$ cat src/rtl/mux_pkg.sv
//------------------------------------------------------------------------------
// Module      : mux_pkg
// Description : Shared widths and types for the mux result packing path.
// Revision    : 1.0 - initial release
//------------------------------------------------------------------------------
`default_nettype none

package mux_pkg;

    localparam int DATA_W = 2;
    localparam int PACK   = 4;
    localparam int CNT_W  = $clog2(PACK) + 1;
    localparam int WORD_W = PACK * DATA_W;

    typedef logic [DATA_W-1:0]      beat_t;
    typedef logic [PACK*DATA_W-1:0] word_t;
    typedef logic [CNT_W-1:0]       cnt_t;

endpackage

`default_nettype wire

$ cat src/rtl/mux_result_hold.sv
//------------------------------------------------------------------------------
// Module      : mux_result_hold
// Description : One-entry valid/ready output register for a packed word and
//               its slot count. Produces the upstream ready.
// Revision    : 1.0 - initial release
//------------------------------------------------------------------------------
`default_nettype none

module mux_result_hold
    import mux_pkg::*;
#(
    parameter int WORD_W = $bits(word_t),
    parameter int CNT_W  = $bits(cnt_t)
) (
    input  logic              clk,
    input  logic              rst,
    input  logic              load_i,
    input  logic [WORD_W-1:0] load_data_i,
    input  logic [CNT_W-1:0]  load_count_i,
    input  logic              out_ready_i,
    output logic              out_valid_o,
    output logic [WORD_W-1:0] out_data_o,
    output logic [CNT_W-1:0]  out_count_o,
    output logic              in_ready_o
);

    logic              r_valid_q, r_valid_d;
    logic [WORD_W-1:0] r_data_q,  r_data_d;
    logic [CNT_W-1:0]  r_count_q, r_count_d;

    // A slot opens when nothing is held or the held word leaves this cycle.
    assign in_ready_o = ~r_valid_q | out_ready_i;

    // Next state: a new word replaces the old one even on a transfer edge.
    always_comb begin
        r_valid_d = r_valid_q;
        r_data_d  = r_data_q;
        r_count_d = r_count_q;
        if (load_i) begin
            r_valid_d = 1'b1;
            r_data_d  = load_data_i;
            r_count_d = load_count_i;
        end else if (r_valid_q && out_ready_i) begin
            r_valid_d = 1'b0;
        end
    end

    // Output register with synchronous reset.
    always_ff @(posedge clk) begin
        if (rst) begin
            r_valid_q <= 1'b0;
            r_data_q  <= '0;
            r_count_q <= '0;
        end else begin
            r_valid_q <= r_valid_d;
            r_data_q  <= r_data_d;
            r_count_q <= r_count_d;
        end
    end

    assign out_valid_o = r_valid_q;
    assign out_data_o  = r_data_q;
    assign out_count_o = r_count_q;

endmodule

`default_nettype wire

$ cat src/rtl/mux_result_packer.sv
//------------------------------------------------------------------------------
// Module      : mux_result_packer
// Description : Packs successive mux results into a word, LSB slot first,
//               with early flush on in_last and a valid/ready word output.
// Revision    : 1.0 - initial release
//------------------------------------------------------------------------------
`default_nettype none

module mux_result_packer #(
    parameter int DATA_W = mux_pkg::DATA_W,
    parameter int PACK   = mux_pkg::PACK,
    parameter int CNT_W  = $clog2(PACK) + 1
) (
    input  logic                   clk,
    input  logic                   rst,
    input  logic                   in_valid,
    output logic                   in_ready,
    input  logic [DATA_W-1:0]      in_data,
    input  logic                   in_last,
    output logic                   out_valid,
    input  logic                   out_ready,
    output logic [PACK*DATA_W-1:0] out_data,
    output logic [CNT_W-1:0]       out_count
);

    localparam int PTR_W  = $clog2(PACK);
    localparam int WORD_W = PACK * DATA_W;

    logic [WORD_W-1:0] r_buf_q, r_buf_d;
    logic [PTR_W-1:0]  r_ptr_q, r_ptr_d;

    logic              w_accept;
    logic              w_close;
    logic [WORD_W-1:0] w_merged;
    logic [CNT_W-1:0]  w_count;

    assign w_accept = in_valid & in_ready;
    assign w_close  = (r_ptr_q == PTR_W'(PACK - 1)) | in_last;
    assign w_count  = CNT_W'(r_ptr_q) + CNT_W'(1);

    // Fill buffer with the incoming beat dropped into the current slot.
    always_comb begin
        w_merged = r_buf_q;
        for (int k = 0; k < PACK; k++) begin
            if (r_ptr_q == PTR_W'(k)) begin
                w_merged[k*DATA_W +: DATA_W] = in_data;
            end
        end
    end

    // Next fill state: advance on a normal beat, empty out on a closing beat.
    always_comb begin
        r_buf_d = r_buf_q;
        r_ptr_d = r_ptr_q;
        if (w_accept) begin
            if (w_close) begin
                r_buf_d = '0;
                r_ptr_d = '0;
            end else begin
                r_buf_d = w_merged;
                r_ptr_d = r_ptr_q + PTR_W'(1);
            end
        end
    end

    // Fill buffer and slot pointer registers.
    always_ff @(posedge clk) begin
        if (rst) begin
            r_buf_q <= '0;
            r_ptr_q <= '0;
        end else begin
            r_buf_q <= r_buf_d;
            r_ptr_q <= r_ptr_d;
        end
    end

    mux_result_hold #(
        .WORD_W (WORD_W),
        .CNT_W  (CNT_W)
    ) u_hold (
        .clk          (clk),
        .rst          (rst),
        .load_i       (w_accept & w_close),
        .load_data_i  (w_merged),
        .load_count_i (w_count),
        .out_ready_i  (out_ready),
        .out_valid_o  (out_valid),
        .out_data_o   (out_data),
        .out_count_o  (out_count),
        .in_ready_o   (in_ready)
    );

endmodule

`default_nettype wire

$ cat config.mk
export PLATFORM = asap7
export DESIGN_NAME = mux_result_packer
export DESIGN_NICKNAME = d
export VERILOG_FILES = /design/src/rtl/mux_pkg.sv /design/src/rtl/mux_result_hold.sv /design/src/rtl/mux_result_packer.sv
export SDC_FILE = /design/constraint.sdc
export NUM_CORES = 1
export LEC_CHECK = 0
export ABC_AREA = 1
export BUFFER_PORTS_ARGS = -buffer_cell BUFx2_ASAP7_75t_R
export CAP_MARGIN = 30
export CORE_ASPECT_RATIO = 0.5
export CORE_UTILIZATION = 25
export CORNER = TC
export CTS_CLUSTER_SIZE = 30
export DETAILED_ROUTE_END_ITERATION = 8
export PLACE_DENSITY = 0.41
export SLEW_MARGIN = 20
export SYNTH_ARGS = -nofsm -noshare
export SYNTH_HDL_FRONTEND = slang
export SYNTH_HIERARCHICAL = 1
export SYNTH_MINIMUM_KEEP_SIZE = 0
export SYNTH_SLANG_ARGS = --single-unit
$ cat constraint.sdc
# times in ps, capacitances in fF
create_clock -name clk -period 220 [get_ports clk]
set_input_delay 33 -clock clk [delete_from_list [all_inputs] [get_ports clk]]
set_output_delay 33 -clock clk [all_outputs]
set_load 2 [all_outputs]
==> impl_metrics.prom, run 1 <==
# TYPE chip_impl_metric gauge
chip_impl_metric{name="first_global_vias",unit=""} 1119
chip_impl_metric{name="die_h",unit="um"} 8.277
chip_impl_metric{name="mapped_nets",unit=""} 155
chip_impl_metric{name="critical_path_arrival",unit="ps"} 251
chip_impl_metric{name="fp.dieArea",unit="sq um"} 120.5
chip_impl_metric{name="slew-limit-headroom",unit="%"} 80.89
chip_impl_metric{name="final.period_utilization",unit="%"} 94.63
chip_impl_metric{name="postRouteAntennaNets",unit=""} 0
chip_impl_info{name="grt_setup_unrepaired",value="false"} 1
chip_impl_metric{name="initial_utilization",unit="%"} 26.58
chip_impl_metric{name="cp_data_required_time",unit="ps"} 263
chip_impl_metric{name="grt_first_pass_wirelength",unit="um"} 551
chip_impl_info{name="r2r-start",value="u_hold/out_valid_o"} 1
chip_impl_metric{name="synth.yosys.seq_area_share",unit="%"} 32.57
chip_impl_metric{name="hold_path_depth",unit=""} 3
chip_impl_info{name="rr_endpoint",value="u_hold/out_data_o[5]"} 1
chip_impl_info{name="min-delay-start",value="in_last"} 1
chip_impl_metric{name="maximum_root_to_sink_buffer_count",unit=""} 2
chip_impl_metric{name="buffer_ports.inserted",unit=""} 19
chip_impl_info{name="outcome",value="finished, final reports clean"} 1
chip_impl_metric{name="reg2regPathDepth",unit=""} 8
chip_impl_info{name="timing_worst_setup_path_type",value="reg -> reg"} 1
chip_impl_metric{name="final_util",unit="%"} 30.85
chip_impl_metric{name="cts_resized",unit=""} 0
chip_impl_metric{name="finalCriticalPeriod",unit="ps"} 208.2
chip_impl_info{name="yosys_most_used_dff",value="DFFHQNx1_ASAP7_75t_R"} 1
chip_impl_metric{name="synthDominantCellAreaShare",unit="%"} 32.57
chip_impl_info{name="cts.root.buffer_cell",value="BUFx4_ASAP7_75t_R"} 1
chip_impl_metric{name="max-vdd-ir-drop",unit="mV"} 3.394
chip_impl_metric{name="detail_route.vias_per_cell",unit=""} 5.224
chip_impl_metric{name="die_w",unit="um"} 14.55
chip_impl_metric{name="syn-mean-instance-area",unit="sq um"} 0.1331
chip_impl_metric{name="post_route_cells_drive_above_1_share",unit="%"} 44.57
chip_impl_metric{name="antenna_cells_inserted",unit=""} 0
chip_impl_metric{name="floorplan.rows",unit=""} 22
chip_impl_metric{name="power.leakage",unit="nW"} 19.83
chip_impl_info{name="timing.hold.worst.class",value="in -> reg"} 1
chip_impl_metric{name="number_of_max_capacitance_violations_reported",unit=""} 0
chip_impl_metric{name="finish.net_count",unit=""} 183
chip_impl_metric{name="ctsHoldBuffers",unit=""} 0
chip_impl_info{name="synthMostInstantiatedCell",value="INVx1_ASAP7_75t_R"} 1
chip_impl_info{name="synthTopCellsByCount",value="INVx1_ASAP7_75t_R, DFFHQNx1_ASAP7_75t_R, NOR2x2_ASAP7_75t_R"} 1
chip_impl_metric{name="mappedNetlistArea",unit="sq um"} 19.70
chip_impl_metric{name="postRouteWirelength",unit="um"} 344
chip_impl_info{name="crit_path_start_kind",value="flip-flop"} 1
chip_impl_metric{name="grt_max_degree",unit=""} 13
chip_impl_metric{name="setup-violations-final",unit=""} 0
chip_impl_metric{name="tritoncts_num_sinks",unit=""} 22
chip_impl_metric{name="cts_inserted_buffers",unit=""} 3
chip_impl_info{name="hold_path_end",value="r_ptr_q[0]"} 1
chip_impl_metric{name="regArea",unit="sq um"} 6.430
chip_impl_metric{name="worst_slew_pin_slew",unit="ps"} 61.15
chip_impl_metric{name="overflow",unit=""} 0
chip_impl_metric{name="critPathMaxFanout",unit=""} 12
chip_impl_info{name="cts_tree",value="done"} 1
chip_impl_metric{name="p_per_area",unit="nW/um^2"} 11580
chip_impl_metric{name="insertion_delay",unit="ps"} 54
chip_impl_info{name="synth.area.top_cells",value="DFFHQNx1_ASAP7_75t_R, NOR2x2_ASAP7_75t_R, OAI21x1_ASAP7_75t_R"} 1
chip_impl_metric{name="ys_warn_count",unit=""} 33
chip_impl_metric{name="drtPass1Iterations",unit=""} 2
chip_impl_info{name="end_kind",value="flip-flop"} 1
chip_impl_metric{name="synth_seq_cells",unit=""} 22
chip_impl_metric{name="finalHoldWorstSlack",unit="ps"} 5.755
chip_impl_metric{name="number_of_max_slew_violations_in_the_final_report",unit=""} 0
chip_impl_metric{name="drcViolationCount",unit=""} 0
chip_impl_info{name="synth_largest_area_cell",value="DFFHQNx1_ASAP7_75t_R"} 1
chip_impl_metric{name="routed-via-count",unit=""} 1144
chip_impl_metric{name="num_io_pins",unit=""} 20
chip_impl_metric{name="ys_types",unit=""} 20
chip_impl_metric{name="timing.reg2reg.setup_slack",unit="ps"} 12
chip_impl_metric{name="cts.reportedPaths.clkPinSlew",unit="ps"} 26
chip_impl_metric{name="p_r_area_growth_vs_syn",unit="%"} 16.06
chip_impl_metric{name="gpl.final_weighted_congestion",unit=""} 0.4962
chip_impl_metric{name="place_hpwl",unit="um"} 262.8
chip_impl_metric{name="fp.coreArea",unit="sq um"} 74.10
chip_impl_metric{name="timing_hold_violations_final",unit=""} 0
chip_impl_metric{name="drt_iter0_markers",unit=""} 16
chip_impl_metric{name="multiInputGateArea",unit="sq um"} 10.88
chip_impl_metric{name="final.fill_count",unit=""} 371
chip_impl_metric{name="synthArstFlopShare",unit="%"} 0
chip_impl_metric{name="post_cts.repair.setup_buffers",unit=""} 0
chip_impl_metric{name="routed_wire_length_per_instance",unit="um"} 1.571
chip_impl_metric{name="post_synth_inst_count",unit=""} 148
chip_impl_metric{name="all_layer_global_routing_usage",unit="%"} 3.808
chip_impl_metric{name="h-tree-depth",unit=""} 1
chip_impl_metric{name="fin_skew",unit="ps"} 2.938
chip_impl_metric{name="max_freq",unit="MHz"} 4803
worst max-delay path, stage by stage, from the launching register on:
cell and delay, ps:
DFFHQNx1_ASAP7_75t_R 56, INVx2_ASAP7_75t_R 15, NAND2x2_ASAP7_75t_R 14, NAND2x2_ASAP7_75t_R 17, INVx3_ASAP7_75t_R 9, AND2x4_ASAP7_75t_R 20
INVx4_ASAP7_75t_R 27, NOR2x2_ASAP7_75t_R 21, NOR2x2_ASAP7_75t_R 12
cell type report:
cell class | instances | area share [%]
timing repair buffer | 29 | 10.14
multi-input combinational | 89 | 47.58
tap | 44 | 5.612
inverter | 31 | 6.696
sequential | 22 | 28.13
clock buffer | 4 | 1.849
per-stage QoR:
stage | std cells | cell area [sq um] | power, mW | worst slack (ps) | TNS [ps]
after floorplan | 148 | 19.87 | 0.1860 | -11.39 | -99.90
after global placement | 215 | 22.44 | 0.1982 | 12.85 | 0
after detailed placement | 215 | 22.44 | 0.1984 | 10.30 | 0
after CTS | 219 | 22.86 | 0.2684 | 11.98 | 0
after global routing | 219 | 22.86 | 0.2744 | 1.753 | 0
final | 219 | 22.86 | 0.2648 | 11.82 | 0
how the worst max path moves through the flow:
| stage | start | to | slack, ps | cells past startpoint |
|---|---|---|---|---|
| 2_1_floorplan | u_hold/out_valid_o | u_hold/out_count_o[2] | -11 | 9 |
| 3_3_place_gp | r_ptr_q[1] | u_hold/out_data_o[7] | 13 | 6 |
| 3_5_place_dp | u_hold/out_valid_o | u_hold/out_data_o[5] | 10 | 8 |
| 4_1_cts | u_hold/out_valid_o | u_hold/out_data_o[5] | 12 | 8 |
| 5_1_grt | u_hold/out_valid_o | u_hold/out_data_o[5] | 2 | 8 |
| 6_report | u_hold/out_valid_o | u_hold/out_data_o[5] | 12 | 8 |
per-layer routing:
layer	vias to the layer above	global-route usage (%)	routed length, um
M1	496	-	-
M2	597	9.346	169
M3	34	6.582	142
M4	17	1.357	14
M5	0	1.294	17
M6	0	0	0
M7	-	0	0
sequential cells by signal, indices dropped and copies added, names as in the netlist:
register and count:
u_hold/out_count_o 3, r_ptr_q 2, r_buf_q 8, u_hold/out_valid_o 1
u_hold/out_data_o 8
kinds of logic after synthesis:
family | Yosys count | share of synthesized area (%)
AND/OR/NAND/NOR | 59 | 37.16
buffers and inverters | 37 | 12.81
AO/OA/AOI/OAI | 29 | 16.65
flip-flops | 22 | 32.57
XOR/XNOR | 1 | 0.8142
layout by cell type (no fill, tap or decap), types with 2 or more instances in the layout:
| cell type | n |
|---|---|
| NAND3x1_ASAP7_75t_R | 6 |
| NAND2x2_ASAP7_75t_R | 8 |
| BUFx3_ASAP7_75t_R | 9 |
| INVx3_ASAP7_75t_R | 2 |
| INVx1_ASAP7_75t_R | 23 |
| BUFx2_ASAP7_75t_R | 19 |
| NOR2x1_ASAP7_75t_R | 11 |
| NAND2x1_ASAP7_75t_R | 7 |
| OAI21x1_ASAP7_75t_R | 16 |
| DFFHQNx1_ASAP7_75t_R | 21 |
| AO21x1_ASAP7_75t_R | 3 |
| NOR2x2_ASAP7_75t_R | 19 |
| BUFx4_ASAP7_75t_R | 3 |
| AOI21x1_ASAP7_75t_R | 9 |
| INVx2_ASAP7_75t_R | 5 |
| AND2x2_ASAP7_75t_R | 5 |
power breakdown:
group / internal, mW / switching (mW) / leakage (nW)
logic: 0.0233 / 0.0415 / 14.4
registers: 0.125 / 0.00229 / 4.95
clock network: 0.0332 / 0.0392 / 0.495
(Power assumes the default switching activity.)
==> run 2, diff against run 1 <==
--- a/config.mk
+++ b/config.mk
@@ -9,11 +9,12 @@
 export BUFFER_PORTS_ARGS = -buffer_cell BUFx2_ASAP7_75t_R
 export CAP_MARGIN = 30
 export CORE_ASPECT_RATIO = 0.5
-export CORE_UTILIZATION = 25
+export CORE_UTILIZATION = 50
 export CORNER = TC
+export CTS_BUF_LIST = BUFx4_ASAP7_75t_R BUFx8_ASAP7_75t_R BUFx16f_ASAP7_75t_R
 export CTS_CLUSTER_SIZE = 30
 export DETAILED_ROUTE_END_ITERATION = 8
-export PLACE_DENSITY = 0.41
+export PLACE_DENSITY = 0.72
 export SLEW_MARGIN = 20
 export SYNTH_ARGS = -nofsm -noshare
 export SYNTH_HDL_FRONTEND = slang
==> impl_metrics.prom, run 2 (synthesis results as in run 1) <==
# TYPE chip_impl_metric gauge
chip_impl_metric{name="drcViolationCount",unit=""} 0
chip_impl_metric{name="finish.net_count",unit=""} 181
chip_impl_metric{name="post_route_cells_drive_above_1_share",unit="%"} 43.93
chip_impl_metric{name="max-vdd-ir-drop",unit="mV"} 3.128
chip_impl_metric{name="insertion_delay",unit="ps"} 53
chip_impl_metric{name="post_cts.repair.setup_buffers",unit=""} 0
chip_impl_info{name="outcome",value="finished, final reports clean"} 1
chip_impl_metric{name="timing_hold_violations_final",unit=""} 0
chip_impl_metric{name="setup-violations-final",unit=""} 0
chip_impl_info{name="final_cell_mix",value="INVx1_ASAP7_75t_R, DFFHQNx1_ASAP7_75t_R, NOR2x2_ASAP7_75t_R, BUFx2_ASAP7_75t_R, OAI21x1_ASAP7_75t_R"} 1
chip_impl_metric{name="critPathMaxFanout",unit=""} 11
chip_impl_metric{name="cts_resized",unit=""} 0
chip_impl_metric{name="cts_inserted_buffers",unit=""} 3
chip_impl_metric{name="fp.dieArea",unit="sq um"} 70.02
chip_impl_metric{name="maximum_root_to_sink_buffer_count",unit=""} 2
chip_impl_metric{name="p_total",unit="mW"} 0.2559
chip_impl_metric{name="die_w",unit="um"} 10.88
chip_impl_metric{name="drt_iter0_markers",unit=""} 13
chip_impl_info{name="timing.hold.worst.class",value="in -> reg"} 1
chip_impl_metric{name="critical_path_arrival",unit="ps"} 255
chip_impl_metric{name="final_util",unit="%"} 58.63
chip_impl_metric{name="all_layer_global_routing_usage",unit="%"} 5.401
chip_impl_metric{name="postRouteWirelength",unit="um"} 277
chip_impl_info{name="most_common_library_cell_in_the_layout_ignoring_fill_and_taps",value="INVx1_ASAP7_75t_R"} 1
chip_impl_metric{name="detail_route.vias_per_cell",unit=""} 5.590
chip_impl_metric{name="place_hpwl",unit="um"} 227.4
chip_impl_metric{name="routed_wire_length_per_instance",unit="um"} 1.351
chip_impl_metric{name="postRouteAntennaNets",unit=""} 0
chip_impl_metric{name="finalHoldWorstSlack",unit="ps"} 4.929
chip_impl_metric{name="die_h",unit="um"} 6.438
chip_impl_metric{name="drtPass1Iterations",unit=""} 2
chip_impl_metric{name="overflow",unit=""} 0
chip_impl_metric{name="floorplan.rows",unit=""} 16
chip_impl_info{name="cts.root.buffer_cell",value="BUFx4_ASAP7_75t_R"} 1
chip_impl_metric{name="routed-via-count",unit=""} 1146
chip_impl_metric{name="num_io_pins",unit=""} 20
chip_impl_metric{name="p_per_area",unit="nW/um^2"} 11480
chip_impl_metric{name="slew-limit-headroom",unit="%"} 79.77
chip_impl_metric{name="grt_first_pass_wirelength",unit="um"} 486
chip_impl_metric{name="gpl.final_weighted_congestion",unit=""} 0.5017
chip_impl_metric{name="number_of_max_capacitance_violations_reported",unit=""} 0
chip_impl_info{name="grt_setup_unrepaired",value="false"} 1
chip_impl_metric{name="finalWorstSetupSlack",unit="ps"} 7.500
chip_impl_metric{name="fp.coreArea",unit="sq um"} 38.02
chip_impl_metric{name="fin_skew",unit="ps"} 2.757
chip_impl_info{name="crit_path_start_kind",value="flip-flop"} 1
chip_impl_metric{name="initial_utilization",unit="%"} 51.80
chip_impl_info{name="cts_tree",value="done"} 1
chip_impl_info{name="end_kind",value="flip-flop"} 1
chip_impl_metric{name="first_global_vias",unit=""} 1123
chip_impl_metric{name="max_freq",unit="MHz"} 4706
chip_impl_metric{name="number_of_max_slew_violations_in_the_final_report",unit=""} 0
chip_impl_metric{name="cts.reportedPaths.clkPinSlew",unit="ps"} 25
chip_impl_metric{name="worst_slew_pin_slew",unit="ps"} 64.74
chip_impl_metric{name="tritoncts_num_sinks",unit=""} 22
chip_impl_metric{name="buffer_ports.inserted",unit=""} 19
chip_impl_info{name="timing_worst_setup_path_type",value="reg -> reg"} 1
chip_impl_metric{name="cp_data_required_time",unit="ps"} 262
chip_impl_metric{name="tns",unit="ps"} 0
chip_impl_metric{name="grt_max_degree",unit=""} 14
chip_impl_metric{name="p_r_area_growth_vs_syn",unit="%"} 13.17
chip_impl_metric{name="antenna_cells_inserted",unit=""} 0
chip_impl_metric{name="ctsHoldBuffers",unit=""} 0
chip_impl_metric{name="power.leakage",unit="nW"} 19.54
chip_impl_metric{name="final.period_utilization",unit="%"} 96.59
chip_impl_metric{name="h-tree-depth",unit=""} 1
chip_impl_metric{name="post-place-ws",unit="ps"} 6.809
chip_impl_metric{name="finalCriticalPeriod",unit="ps"} 212.5
## run 2: cell types whose count changed in the layout (fill, tap and decap cells not counted)
cell / before / now
INVx3_ASAP7_75t_R: 2 / 3
BUFx3_ASAP7_75t_R: 9 / 7
BUFx4f_ASAP7_75t_R: 1 / 0
## run 2: final cells by class
cell class	instances	area, sq um
inverter	31	1.531
sequential	22	6.430
fill	198	15.73
clock buffer	3	0.3062
tap	32	0.9331
clock inverter	1	0.07290
timing repair buffer	27	2.143
multi-input combinational	89	10.88
## run 2: path summary, 6_finish.rpt
check	start	cells past startpoint	to	slack, ps
setup reg to reg	r_ptr_q[1]	6	u_hold/out_data_o[7]	8
setup / recovery	r_ptr_q[1]	6	u_hold/out_data_o[7]	8
hold / removal	in_last	3	r_ptr_q[0]	5
hold reg to reg	r_buf_q[7]	1	r_buf_q[7]	56
## run 2: per-layer routing
metal	up-vias	track usage (%)	part of all wire [%]	wire length (um)
M7	-	0	0	0
M6	0	0	0	0
M5	0	1.990	4.0	11
M4	12	1.523	6.9	19
M3	43	9.917	45	124
M2	599	13.02	44	123
M1	492	-	-	-
## run 2: through the flow
| step | area, sq um | instances |
|---|---|---|
| after floorplan | 19.87 | 148 |
| after global placement | 21.91 | 201 |
| after detailed placement | 21.91 | 201 |
| after CTS | 22.29 | 205 |
| after global routing | 22.29 | 205 |
| final | 22.29 | 205 |
## run 2: where the power goes
part | switching [mW] | leakage (nW) | internal, mW
sequential | 0.00223 | 4.95 | 0.125
clock | 0.0385 | 0.435 | 0.0268
combinational | 0.0406 | 14.2 | 0.0225
## run 2: worst max-delay path, cell delays in order (launching register included)
cell                  delay, ps
DFFHQNx1_ASAP7_75t_R         61
BUFx3_ASAP7_75t_R            41
NOR2x2_ASAP7_75t_R           31
NOR2x1_ASAP7_75t_R           15
AO21x1_ASAP7_75t_R           24
NOR2x2_ASAP7_75t_R           16
NOR2x2_ASAP7_75t_R           11
==> run 3, diff against run 2 <==
--- a/config.mk
+++ b/config.mk
@@ -5,17 +5,15 @@
 export SDC_FILE = /design/constraint.sdc
 export NUM_CORES = 1
 export LEC_CHECK = 0
-export ABC_AREA = 1
 export BUFFER_PORTS_ARGS = -buffer_cell BUFx2_ASAP7_75t_R
 export CAP_MARGIN = 30
-export CORE_ASPECT_RATIO = 0.5
 export CORE_UTILIZATION = 50
 export CORNER = TC
 export CTS_BUF_LIST = BUFx4_ASAP7_75t_R BUFx8_ASAP7_75t_R BUFx16f_ASAP7_75t_R
 export CTS_CLUSTER_SIZE = 30
 export DETAILED_ROUTE_END_ITERATION = 8
-export PLACE_DENSITY = 0.72
-export SLEW_MARGIN = 20
+export PLACE_DENSITY = 0.73
+export SKIP_LAST_GASP = 1
 export SYNTH_ARGS = -nofsm -noshare
 export SYNTH_HDL_FRONTEND = slang
 export SYNTH_HIERARCHICAL = 1
==> impl_metrics.prom, run 3 <==
# TYPE chip_impl_metric gauge
chip_impl_info{name="outcome",value="finished, final reports clean"} 1
chip_impl_metric{name="fp.coreArea",unit="sq um"} 30.03
chip_impl_info{name="final_cell_mix",value="INVx1_ASAP7_75t_R, DFFHQNx1_ASAP7_75t_R, AND2x2_ASAP7_75t_R, BUFx2_ASAP7_75t_R"} 1
chip_impl_metric{name="critPathMaxFanout",unit=""} 7
chip_impl_metric{name="place_hpwl",unit="um"} 215.4
chip_impl_metric{name="number_of_max_slew_violations_in_the_final_report",unit=""} 0
chip_impl_metric{name="mapped_nets",unit=""} 139
chip_impl_info{name="end_kind",value="flip-flop"} 1
chip_impl_info{name="yosys_most_used_dff",value="DFFHQNx1_ASAP7_75t_R"} 1
chip_impl_metric{name="synth.yosys.seq_area_share",unit="%"} 40.55
chip_impl_metric{name="slew-limit-headroom",unit="%"} 77.13
chip_impl_metric{name="worst_slew_pin_slew",unit="ps"} 73.19
chip_impl_metric{name="critical_path_arrival",unit="ps"} 257
chip_impl_metric{name="fp.dieArea",unit="sq um"} 58.13
chip_impl_metric{name="floorplan.rows",unit=""} 20
chip_impl_metric{name="detailed_place.area",unit="sq um"} 18.65
chip_impl_metric{name="initial_utilization",unit="%"} 52.67
chip_impl_metric{name="maximum_root_to_sink_buffer_count",unit=""} 2
chip_impl_info{name="timing.hold.worst.class",value="in -> reg"} 1
chip_impl_metric{name="cp_data_required_time",unit="ps"} 261
chip_impl_metric{name="finalCriticalPeriod",unit="ps"} 215.7
chip_impl_metric{name="postRouteWirelength",unit="um"} 265
chip_impl_metric{name="cts_inserted_buffers",unit=""} 3
chip_impl_metric{name="final_cell_area",unit="sq um"} 19.29
chip_impl_metric{name="postRouteAntennaNets",unit=""} 0
chip_impl_metric{name="setup-violations-final",unit=""} 0
chip_impl_metric{name="die_w",unit="um"} 7.624
chip_impl_info{name="synth.area.top_cells",value="DFFHQNx1_ASAP7_75t_R, AND2x2_ASAP7_75t_R, INVx1_ASAP7_75t_R"} 1
chip_impl_metric{name="timing_hold_violations_final",unit=""} 0
chip_impl_metric{name="grt_max_degree",unit=""} 15
chip_impl_metric{name="overflow",unit=""} 0
chip_impl_metric{name="routed_wire_length_per_instance",unit="um"} 1.325
chip_impl_info{name="cts.root.buffer_cell",value="BUFx4_ASAP7_75t_R"} 1
chip_impl_metric{name="synth_seq_cells",unit=""} 22
chip_impl_metric{name="ys_types",unit=""} 19
chip_impl_metric{name="post_synth_inst_count",unit=""} 132
chip_impl_metric{name="finish.net_count",unit=""} 169
chip_impl_metric{name="mappedNetlistArea",unit="sq um"} 15.82
chip_impl_metric{name="die_h",unit="um"} 7.624
chip_impl_info{name="synthMostInstantiatedCell",value="INVx1_ASAP7_75t_R"} 1
chip_impl_metric{name="p_r_area_growth_vs_syn",unit="%"} 21.94
chip_impl_metric{name="ys_warn_count",unit=""} 33
chip_impl_metric{name="drt_iter0_markers",unit=""} 7
chip_impl_metric{name="antenna_cells_inserted",unit=""} 0
chip_impl_info{name="most_common_library_cell_in_the_layout_ignoring_fill_and_taps",value="INVx1_ASAP7_75t_R"} 1
chip_impl_info{name="crit_slowest_cell",value="DFFHQNx1_ASAP7_75t_R"} 1
chip_impl_info{name="crit_path_start_kind",value="flip-flop"} 1
chip_impl_metric{name="cts.reportedPaths.clkPinSlew",unit="ps"} 23
chip_impl_metric{name="grt_first_pass_wirelength",unit="um"} 440
chip_impl_metric{name="drcViolationCount",unit=""} 0
chip_impl_info{name="timing_worst_setup_path_type",value="reg -> reg"} 1
chip_impl_metric{name="gpl.final_weighted_congestion",unit=""} 0.4847
chip_impl_metric{name="max-vdd-ir-drop",unit="mV"} 6.442
chip_impl_info{name="synth_largest_area_cell",value="DFFHQNx1_ASAP7_75t_R"} 1
chip_impl_info{name="synthTopCellsByCount",value="INVx1_ASAP7_75t_R, DFFHQNx1_ASAP7_75t_R, AND2x2_ASAP7_75t_R"} 1
chip_impl_metric{name="tns",unit="ps"} 0
chip_impl_metric{name="power.leakage",unit="nW"} 19.86
chip_impl_metric{name="num_io_pins",unit=""} 20
chip_impl_metric{name="routed-via-count",unit=""} 1083
chip_impl_metric{name="synthDominantCellAreaShare",unit="%"} 40.55
chip_impl_metric{name="buffer_ports.inserted",unit=""} 19
chip_impl_metric{name="insertion_delay",unit="ps"} 52
chip_impl_info{name="path_cells",value="OR2x2 -> NAND2x2 -> AO21x2 -> INVx4 -> BUFx6f -> NOR2x1 -> OA21x2"} 1
chip_impl_metric{name="synthArstFlopShare",unit="%"} 0
chip_impl_metric{name="multiInputGateArea",unit="sq um"} 7.480
chip_impl_metric{name="syn-mean-instance-area",unit="sq um"} 0.1198
chip_impl_metric{name="all_layer_global_routing_usage",unit="%"} 5.695
chip_impl_metric{name="p_per_area",unit="nW/um^2"} 11430
chip_impl_metric{name="post_route_cells_drive_above_1_share",unit="%"} 51.25
chip_impl_metric{name="detail_route.vias_per_cell",unit=""} 5.415
chip_impl_metric{name="number_of_max_capacitance_violations_reported",unit=""} 0
chip_impl_metric{name="drtPass1Iterations",unit=""} 2
chip_impl_metric{name="final.period_utilization",unit="%"} 98.04
chip_impl_metric{name="fin_skew",unit="ps"} 2.340
chip_impl_metric{name="regArea",unit="sq um"} 6.415
chip_impl_metric{name="critical_path.max_stage_delay",unit="ps"} 56
chip_impl_metric{name="h-tree-depth",unit=""} 1
chip_impl_info{name="cts_tree",value="done"} 1
chip_impl_metric{name="tritoncts_num_sinks",unit=""} 22
chip_impl_metric{name="final.fill_count",unit=""} 170
chip_impl_metric{name="first_global_vias",unit=""} 1040
chip_impl_metric{name="max_freq",unit="MHz"} 4636
## run 3: changes by cell type in the layout (fill, tap and decap cells not counted), sizes merged, moves of 5 or more
cell,previous run,this run
NOR2,30,11
OAI21,16,0
AND2,6,20
NAND2,15,1
OA21,0,11
AO21,4,11
AO32,0,6
NAND3,6,0
AOI21,9,4
OR3,0,5
## run 3: kinds of logic (layout without fill, tap and decap cells)
logic type | count (synthesis) | in the layout | synth area share, %
buf+inv | 34 | 62 | 12.63
xor+xnor | 1 | 1 | 1.014
simple gates | 43 | 43 | 24.52
compound gates | 32 | 32 | 21.29
flops | 22 | 22 | 40.55
## run 3: final timing paths
check	start	end	slack, ps	cells past startpoint
worst min-delay path	in_last	r_ptr_q[0]	7	3
worst max register to register	u_hold/out_valid_o	u_hold/out_data_o[7]	4	7
worst min register to register	r_buf_q[7]	r_buf_q[7]	61	2
worst max-delay path	u_hold/out_valid_o	u_hold/out_data_o[7]	4	7
## run 3: routing by layer
| layer | global-route usage (%) | routed length (um) | vias to the layer above | share of wire [%] |
|---|---|---|---|---|
| M4 | 1.908 | 21 | 13 | 7.9 |
| M7 | 0 | 0 | - | 0 |
| M3 | 11.92 | 134 | 54 | 51 |
| M1 | - | - | 472 | - |
| M6 | 0 | 0 | 0 | 0 |
| M2 | 11.70 | 100 | 544 | 38 |
| M5 | 2.237 | 8 | 0 | 3.0 |
## run 3: timing repair
| action | in CTS | in global routing |
|---|---|---|
| gates resized for setup | 0 | 2 |
| endpoints found under the setup margin | 0 | 11 |
| setup buffers | 0 | 2 |
| hold buffers | 1 | 0 |
| endpoints found under the hold margin | 2 | 0 |
## run 3: per-stage QoR
stage,cells,worst slack [ps],util [%],total power [mW],hold WS [ps]
after CTS,197,0.9071,63.35,0.2204,6.168
after floorplan,132,-3.755,-,0.1565,27.71
final,200,4.318,64.22,0.2204,6.585
after global placement,193,2.714,62.09,0.1648,52.04
after global routing,200,-0.2454,64.22,0.2263,7.344
after detailed placement,193,-0.8020,62.09,0.1652,51.70
## run 3: cell type report
type / instances / share of cell area, %
multi-input cells: 76 / 38.78
flip-flops and latches: 22 / 33.26
repair buffers: 30 / 13.30
inverters: 28 / 6.727
well taps: 40 / 6.047
clock buffers: 3 / 1.587
repair inverters: 1 / 0.3023
## run 3: worst max-delay path, delay by kind of cell (launching register included)
| kind | cells | cell delay, ps |
|---|---|---|
| AND/OR/NAND/NOR | 3 | 63 |
| flip-flops | 1 | 56 |
| AO/OA/AOI/OAI | 2 | 48 |
| buffers and inverters | 2 | 36 |
## run 3: power by group
group / leakage (nW) / switching [mW] / internal, mW / total, mW
Combinational: 14.6 / 0.0182 / 0.0190 / 0.0373
Sequential: 4.85 / 0.00229 / 0.122 / 0.124
Clock: 0.358 / 0.0337 / 0.0250 / 0.0587
